### src/rtl/cp0_timer_irq_unit.sv
// CP0 coprocessor for the MIPS pipeline, MEM stage.
// Holds SR, Cause, EPC, PrID, BadVAddr and the Count/Compare timer. External
// interrupt lines are level-sampled or rising-edge latched, per line, and the
// unit raises one combined interrupt/exception request for the flush/redirect
// logic.

module cp0_timer_irq_unit #(
    parameter int          NUM_HWINT  = 6,
    parameter logic [5:0]  EDGE_MASK  = 6'b000000,
    parameter int          TIMER_LINE = 5,
    parameter logic [31:0] PRID       = 32'h0000_0001
) (
    input  logic                 clk,
    input  logic                 reset,
    input  logic [4:0]           rd_addr,
    input  logic [4:0]           wr_addr,
    input  logic [31:0]          wr_data,
    input  logic                 we,
    input  logic [31:0]          pc,
    input  logic                 bd,
    input  logic [4:0]           exc_code,
    input  logic [31:0]          bad_vaddr_in,
    input  logic                 eret,
    input  logic [NUM_HWINT-1:0] hw_int,
    output logic                 int_exc_req,
    output logic [31:0]          epc,
    output logic [31:0]          rd_data,
    output logic                 timer_irq
);

    // Lines that physically exist; IP/IM bits outside this set are held at 0.
    localparam logic [6:0] LINE_MASK_W = (7'd1 << NUM_HWINT) - 7'd1;
    localparam logic [5:0] LINE_MASK   = LINE_MASK_W[5:0];
    localparam logic [5:0] TIMER_BIT   = 6'd1 << TIMER_LINE;
    localparam logic [5:0] EDGE_LINES  = EDGE_MASK & LINE_MASK;

    localparam logic [4:0] ADDR_BADVADDR = 5'd8;
    localparam logic [4:0] ADDR_COUNT    = 5'd9;
    localparam logic [4:0] ADDR_COMPARE  = 5'd11;
    localparam logic [4:0] ADDR_SR       = 5'd12;
    localparam logic [4:0] ADDR_CAUSE    = 5'd13;
    localparam logic [4:0] ADDR_EPC      = 5'd14;
    localparam logic [4:0] ADDR_PRID     = 5'd15;

    logic [5:0]  imQ, imD;
    logic        exlQ, exlD;
    logic        ieQ, ieD;
    logic        bdQ, bdD;
    logic [4:0]  excCodeQ, excCodeD;
    logic [31:0] epcQ, epcD;
    logic [31:0] badVAddrQ, badVAddrD;
    logic [31:0] countQ, countD;
    logic [31:0] compareQ, compareD;
    logic        pendingQ, pendingD;
    logic [5:0]  levelQ, levelD;
    logic [5:0]  edgeLatQ, edgeLatD;
    logic [5:0]  hwPrevQ, hwPrevD;

    logic [5:0]  hwPad;
    logic [5:0]  ipEff;
    logic        intReq;
    logic        excReq;
    logic        wrOk;
    logic        wrSr, wrCause, wrEpc, wrCount, wrCompare;
    logic [5:0]  causeClear;

    // Widen the external lines to the full six-bit IP field and form the pending view.
    always_comb begin
        hwPad                  = '0;
        hwPad[NUM_HWINT-1:0]   = hw_int;
        ipEff = (((EDGE_LINES & edgeLatQ) | (~EDGE_LINES & levelQ))
                 | (pendingQ ? TIMER_BIT : 6'd0)) & LINE_MASK;
    end

    // Request generation; a flushed mtc0 must not touch any register.
    always_comb begin
        intReq      = ieQ & ~exlQ & (|(imQ & ipEff));
        excReq      = (exc_code != 5'd0) & ~exlQ;
        int_exc_req = intReq | excReq;
        wrOk        = we & ~int_exc_req;
        wrSr        = wrOk & (wr_addr == ADDR_SR);
        wrCause     = wrOk & (wr_addr == ADDR_CAUSE);
        wrEpc       = wrOk & (wr_addr == ADDR_EPC);
        wrCount     = wrOk & (wr_addr == ADDR_COUNT);
        wrCompare   = wrOk & (wr_addr == ADDR_COMPARE);
    end

    // Interrupt line sampling; a new rising edge beats a software clear in the same cycle.
    always_comb begin
        causeClear = wrCause ? ~wr_data[15:10] : 6'd0;
        levelD     = hwPad & LINE_MASK;
        hwPrevD    = hwPad;
        edgeLatD   = ((edgeLatQ & ~causeClear) | (hwPad & ~hwPrevQ)) & EDGE_LINES;
    end

    // Free-running Count and the Compare match flag; a Compare write always clears the flag.
    always_comb begin
        countD   = wrCount ? wr_data : countQ + 32'd1;
        compareD = wrCompare ? wr_data : compareQ;
        if (wrCompare) begin
            pendingD = 1'b0;
        end else begin
            pendingD = pendingQ | (countQ == compareQ);
        end
    end

    // Status/Cause/EPC next state: taking a request overrides software writes and eret.
    always_comb begin
        imD       = imQ;
        exlD      = exlQ;
        ieD       = ieQ;
        bdD       = bdQ;
        excCodeD  = excCodeQ;
        epcD      = epcQ;
        badVAddrD = badVAddrQ;
        if (int_exc_req) begin
            exlD     = 1'b1;
            bdD      = bd;
            epcD     = bd ? (pc - 32'd4) : pc;
            excCodeD = intReq ? 5'd0 : exc_code;
            if (!intReq && ((exc_code == 5'd4) || (exc_code == 5'd5))) begin
                badVAddrD = bad_vaddr_in;
            end
        end else begin
            if (wrSr) begin
                imD  = wr_data[15:10] & LINE_MASK;
                exlD = wr_data[1];
                ieD  = wr_data[0];
            end
            if (wrEpc) begin
                epcD = wr_data;
            end
            if (eret) begin
                exlD = 1'b0;
            end
        end
    end

    // State registers with synchronous reset to the all-clear state.
    always_ff @(posedge clk) begin
        if (reset) begin
            imQ       <= '0;
            exlQ      <= 1'b0;
            ieQ       <= 1'b0;
            bdQ       <= 1'b0;
            excCodeQ  <= '0;
            epcQ      <= '0;
            badVAddrQ <= '0;
            countQ    <= '0;
            compareQ  <= '0;
            pendingQ  <= 1'b0;
            levelQ    <= '0;
            edgeLatQ  <= '0;
            hwPrevQ   <= '0;
        end else begin
            imQ       <= imD;
            exlQ      <= exlD;
            ieQ       <= ieD;
            bdQ       <= bdD;
            excCodeQ  <= excCodeD;
            epcQ      <= epcD;
            badVAddrQ <= badVAddrD;
            countQ    <= countD;
            compareQ  <= compareD;
            pendingQ  <= pendingD;
            levelQ    <= levelD;
            edgeLatQ  <= edgeLatD;
            hwPrevQ   <= hwPrevD;
        end
    end

    // mfc0 read mux; unmapped numbers read as zero.
    always_comb begin
        rd_data = 32'd0;
        case (rd_addr)
            ADDR_BADVADDR: rd_data = badVAddrQ;
            ADDR_COUNT:    rd_data = countQ;
            ADDR_COMPARE:  rd_data = compareQ;
            ADDR_SR:       rd_data = {16'd0, imQ, 8'd0, exlQ, ieQ};
            ADDR_CAUSE:    rd_data = {bdQ, 15'd0, ipEff, 3'd0, excCodeQ, 2'd0};
            ADDR_EPC:      rd_data = epcQ;
            ADDR_PRID:     rd_data = PRID;
            default:       rd_data = 32'd0;
        endcase
    end

    assign epc       = epcQ;
    assign timer_irq = pendingQ;

endmodule

### config.mk
export PLATFORM = asap7
export DESIGN_NAME = cp0_timer_irq_unit
export DESIGN_NICKNAME = d
export VERILOG_FILES = /design/src/rtl/cp0_timer_irq_unit.sv
export SDC_FILE = /design/constraint.sdc
export NUM_CORES = 1
export LEC_CHECK = 0
export ABC_AREA = 1
export CORE_ASPECT_RATIO = 1.2
export CORE_MARGIN = 1.5
export CORE_UTILIZATION = 45
export CORNER = BC
export DETAILED_ROUTE_END_ITERATION = 10
export DONT_BUFFER_PORTS = 1
export REMOVE_ABC_BUFFERS = 1
export SYNTH_ARGS = -nofsm -noshare
export SYNTH_HDL_FRONTEND = slang
export SYNTH_SLANG_ARGS = --single-unit
### constraint.sdc
# times in ps, capacitances in fF
create_clock -name clk -period 535 [get_ports clk]
set_clock_uncertainty 20 [all_clocks]
set_input_delay 107 -clock clk [delete_from_list [all_inputs] [get_ports clk]]
set_output_delay 107 -clock clk [all_outputs]
set_load 1 [all_outputs]
==> results by group, run 1 <==
Clock tree
  • CTS tree: done
  • Post-CTS Hold Fix Bufs: 0
  • Post-cts resize count: 0
  • H-tree levels: 4
  • Post-CTS Setup Inserts: 0
  • Skew-Pair Late Insertion Delay: 64 ps
  • CTS Buffer Depth: 2
  • Clock Pin Slew Worst Setup and Hold Paths: 12 ps
  • CTS buffer count: 17
  • Clock root cell: BUFx4
  • Clock sinks: 149

Floorplanning
  • Row cnt: 73
  • # IOs: 188
  • DIE AREA: 448 um2
  • CORE AREA: 326 um2
  • Die W: 19.6 um
  • Die H: 22.9 um
  • Initial Util: 0.456

Timing
  • Hold WS: 22.6 ps
  • Minimum clock period: 419 ps
  • Setup-failing EPs final: 0
  • Final hold vios: 0
  • Crit share post-route: 0.784
  • RSZ-0062 raised after global routing: false
  • Setup_tns: 0 ps
  • Achievable frequency: 2380 MHz
  • Final Max Slew Viols: 0
  • Worst Tran Pin Value: 256 ps
  • Relative slew slack: 0.201
  • PnR worst setup slack: 116 ps

Setup path
  • Critical Path End Type: primary output
  • Max incr delay on CP: 71 ps
  • Critical path launch point type: input pin
  • WP data arrival: 292 ps
  • Kind of critical path: in -> out
  • R2r worst-path depth: 9
  • Top cell by count, worst path: INVx1
  • Crit Path Max Fanout: 31
  • Worst path required time: 408 ps
  • Worst path slowest cell: AND3x1
  • Critical path cell sequence: INVx1, NAND3x1, INVx1, AND3x1, AO22x1, AO21x1, OR2x2

Detailed routing
  • Wirelength, routed: 4.09 mm
  • Wl on M2: 1.47 mm
  • DR iter-0 viols: 179
  • Drt pass-1 iters: 4
  • DRC Markers: 0
  • M4 routed WL: 454 um
  • WL M3: 1.97 mm
  • Routed Antenna Nets: 0
  • Drt wl/cell: 3.00 um
  • Drt via density: 7.70
  • Vias: 10500

Logic synthesis
  • YS warnings: 1
  • Mapped Cells: 1237
  • Yosys top cell by area: DFFHQNx1
  • Library cells used by synthesis: 37
  • FF+latch count, synth: 149
  • Yosys top cell area share: 0.293
  • Synth top area cells: DFFHQNx1 (29%), NOR2x1 (7.8%), AOI21x1 (6.1%), INVx1 (5.9%), OAI21x1 (5.2%)
  • Syn Area/Cell: 0.120 um2
  • Seq/Total Area, Yosys: 0.293
  • Mapped cell area: 148 um2

Placement
  • Number of port buffers: 0
  • DPL Wire Length: 3.15 mm
  • Placed cells: 1334
  • Worst slack, placed: 119 ps
  • Placer Congestion: 0.567

Cells and area
  • Area growth syn-to-layout: 2.94%
  • Commonest non-fill, non-tap cells in the layout: INVx1 (200), DFFHQNx1 (149), NOR2x1 (133)
  • Number of diodes: 0
  • Fin nets: 1329
  • Non-Filler Instances: 1363
  • Layout cell share with drive strength beyond 1: 0.255
  • Most common cell after layout, fill and taps aside: INVx1
  • Final Util: 0.469

Status
  • Status: finished, final reports clean

Power and ir drop
  • P_leak: 96.5 nW
  • Worst vdd ir: 3.78 mV
  • PwrDens: 6540 nW/um2

GRT
  • Largest net degree at the start of global routing: 78
  • GR Overflow Total: 0
  • Vias in the first global route: 9514
  • First-pass GRT wire length: 5.87 mm
  • Overall Global Routing Usage: 0.108

Worst hold path
  • Worst min path class: in -> reg
  • Hold Crit Depth: 1

Flow run
  • Max-Cap Viols: 0
[layer usage]
metal  GRT usage  share of wire
M7             0              0
M6             0              0
M5        0.0336          0.047
M4        0.0537           0.11
M3         0.223           0.48
M2         0.218           0.36
[registers in the layout, summed over array words and instances (netlist names)]
name	flops
ieQ	1
badVAddrQ	32
levelQ	6
compareQ	32
timer_irq	1
countQ	32
bdQ	1
excCodeQ	5
imQ	6
epc	32
exlQ	1
[critical path, delay by kind of cell]
family	cells	cell delay (ps)
AOI/OAI and AO/OA	2	60
buffers and inverters	2	15
and+or+nand+nor	3	103
[synth_stat cells (all sizes together)]
master,n
AND4,17
OA21,74
AO22,41
INV,202
AOI22,6
AOI21,78
AO31,1
AOI221,2
NOR3,8
OR4,18
BUF,61
OR2,4
OA211,7
NOR2,155
AND3,26
AND2,100
XNOR2,35
XOR2,18
DFFHQN,149
NAND3,10
OR3,1
AO21,65
OAI21,66
NAND2,73
AO221,18
AOI211,2
[worst paths after layout]
kind,startpoint,end,slack [ps]
setup / recovery,rd_addr[4],rd_data[5],116
hold / removal,hw_int[4],levelQ[4]$_SDFF_PP0_,23
setup reg to reg,exlQ$_SDFFE_PP0P_,epc[19]$_SDFFE_PP0P_,180
hold reg to reg,imQ[5]$_SDFFE_PP0P_,imQ[5]$_SDFFE_PP0P_,23
[layout make-up]
type | count | area [um2]
multi-input cells | 825 | 90.1
well taps | 146 | 4.26
repair buffers | 12 | 1.17
clock inverters | 7 | 0.539
inverters | 202 | 8.86
flip-flops and latches | 149 | 43.4
fillers | 1800 | 173
clock buffers | 22 | 4.34
[power by group]
part | internal (mW) | switching, mW | leakage, nW | total (mW)
Clock | 0.232 | 0.174 | 4.48 | 0.406
Sequential | 0.442 | 0.00993 | 24.3 | 0.452
Combinational | 0.0621 | 0.0788 | 67.7 | 0.141
[logic make-up (layout without fill, tap and decap cells)]
logic type	count (synthesis)	after routing	synth area share
and+or+nand+nor	412	412	0.275
AOI/OAI and AO/OA	360	360	0.274
buffers and inverters	263	243	0.0999
DFF	149	149	0.293
xor gates and xnor gates	53	53	0.0573
[metrics by stage]
step                      instance area, um2  power, mW
after CTS                                153       1.00
after global placement                   148      0.604
after floorplan                          142      0.596
after global routing                     153       1.02
final                                    153      0.999
after detailed placement                 148      0.605
No activity file was read; power rests on OpenSTA's default activity.
==> run 2, diff against run 1 <==
clock period = 380 ps   (was 535 ps; I/O delays follow)
==> run 2 against run 1 <==
Compared with the run above:
- sequential share of layout area fell by 1.3 points
- routed wire length up 3.8%
- flip-flop and latch count unchanged
- global-route usage up 0.41 points
- total power is 47% higher
- register-to-register slack got worse by 91 ps
- worst hold slack got worse by 19 ps
- sequential power is 41% higher
- final area increased by 4.9%
- utilization rose by 2.3 points
- critical path depth down 1
- critical path type unchanged
- largest cell class unchanged
==> results by group, run 2 (synthesis results as in run 1) <==
Status
  • Status: finished, final reports clean

Detailed routing
  • DRC Markers: 0
  • Drt wl/cell: 2.91 um
  • Routed Antenna Nets: 0
  • Wirelength, routed: 4.25 mm
  • Drt via density: 7.37
  • Vias: 10700
  • DR iter-0 viols: 158
  • Drt pass-1 iters: 4

Clock tree
  • CTS Buffer Depth: 2
  • H-tree levels: 4
  • Skew-Pair Late Insertion Delay: 67 ps
  • Clock Pin Slew Worst Setup and Hold Paths: 12 ps
  • CTS tree: done
  • Clock sinks: 149
  • CTS buffer count: 17
  • Clock root cell: BUFx4

Setup path
  • Max incr delay on CP: 37 ps
  • Reg2reg end: countQ[17]$_SDFF_PP0_
  • Critical Path End Type: primary output
  • Worst path required time: 284 ps
  • WP data arrival: 230 ps
  • Critical path launch point type: input pin
  • R2r worst-path depth: 8
  • Crit Path Max Fanout: 18
  • Critical path cell sequence: INVx1, NAND2x1, NOR2x1, BUFx3, AO22x1, AO221x1
  • Kind of critical path: in -> out
  • Worst path slowest cell: NOR2x1
  • Flop-to-flop setup slack: 89 ps
  • FF-to-FF Start: exlQ$_SDFFE_PP0P_

Cells and area
  • Commonest non-fill, non-tap cells in the layout: INVx1 (200), DFFHQNx1 (149), NOR2x1 (133)
  • Fill cell count: 1811
  • Fin nets: 1421
  • Area of the multi-input gates: 90.1 um2
  • Area growth syn-to-layout: 8.03%
  • Number of diodes: 0
  • Layout cell share with drive strength beyond 1: 0.309
  • Reg area: 43.4 um2
  • Most common cell after layout, fill and taps aside: INVx1

GRT
  • Vias in the first global route: 9889
  • Largest net degree at the start of global routing: 72
  • Overall Global Routing Usage: 0.112
  • GR Overflow Total: 0
  • First-pass GRT wire length: 6.10 mm

Floorplanning
  • Die W: 19.6 um
  • Die H: 22.9 um
  • Initial Util: 0.456
  • CORE AREA: 326 um2
  • Row cnt: 73
  • DIE AREA: 448 um2
  • # IOs: 188

Placement
  • DPL Wire Length: 3.21 mm
  • Placer Congestion: 0.556
  • Number of port buffers: 0

Timing
  • Worst Tran Pin Value: 154 ps
  • RSZ-0062 raised after global routing: false
  • Relative slew slack: 0.519
  • Setup_tns: 0 ps
  • Final hold vios: 0
  • Setup-failing EPs final: 0
  • Minimum clock period: 326 ps
  • Crit share post-route: 0.858
  • Final Max Slew Viols: 0
  • Achievable frequency: 3070 MHz

Flow run
  • Max-Cap Viols: 0

Worst hold path
  • Hold Crit Depth: 3
  • Hold_sp: wr_data[25]
  • Worst min path class: in -> reg
  • Hold path endpoint: countQ[25]$_SDFF_PP0_

Power and ir drop
  • P_leak: 102 nW
  • Worst vdd ir: 4.40 mV
  • Power Total: 1.47 mW
  • PwrDens: 9190 nW/um2
run 2: repair_timing:
item | 4_1_cts | 5_1_grt
gates resized for setup | 0 | 0
hold buffers | 74 | 11
hold endpoints to repair | 98 | 13
setup buffers | 0 | 0
run 2: how the worst max path moves through the flow:
stage	start	to	slack (ps)	cells past startpoint
floorplan	exc_code[4]	int_exc_req	-35	4
global placement	rd_addr[1]	rd_data[27]	57	6
global route	exlQ$_SDFFE_PP0P_	int_exc_req	49	5
CTS	rd_addr[1]	rd_data[20]	55	6
detailed placement	rd_addr[1]	rd_data[20]	56	6
finish	rd_addr[1]	rd_data[20]	54	6
run 2: per-layer routing:
metal  GRT usage  wire [um]
M2         0.234       1570
M3         0.236       2110
M4        0.0481        426
M5        0.0275        140
M6             0          0
M7             0          0
run 2: area by class of cell:
type / count / area share
clock buffer: 27 / 0.0308
clock inverter: 5 / 0.00246
timing repair buffer: 104 / 0.0516
sequential: 149 / 0.271
inverter: 202 / 0.0553
multi-input combinational: 825 / 0.562
tap: 146 / 0.0266
run 2: per-stage QoR:
| step | hold WS [ps] | setup WS, ps | std cells | util | area (um2) |
|---|---|---|---|---|---|
| detailed placement | 19.6 | 56.5 | 1341 | 0.457 | 149 |
| CTS | 0.670 | 55.4 | 1447 | 0.490 | 159 |
| finish | 3.29 | 54.1 | 1458 | 0.492 | 160 |
| global placement | 19.6 | 57.0 | 1341 | 0.457 | 149 |
| floorplan | 18.1 | -35.0 | 1176 | - | 142 |
| global route | 0.0736 | 48.9 | 1458 | 0.492 | 160 |
run 2: power by group:
group | switching [mW] | leakage, nW | internal [mW] | total, mW
Sequential | 0.0139 | 24.3 | 0.623 | 0.636
Combinational | 0.124 | 72.8 | 0.102 | 0.226
Clock | 0.245 | 4.89 | 0.364 | 0.610
run 2: critical path, delay by kind of cell:
family / cells / cell delay [ps]
AO/OA/AOI/OAI: 2 / 48
AND/OR/NAND/NOR: 2 / 53
buffers and inverters: 2 / 45
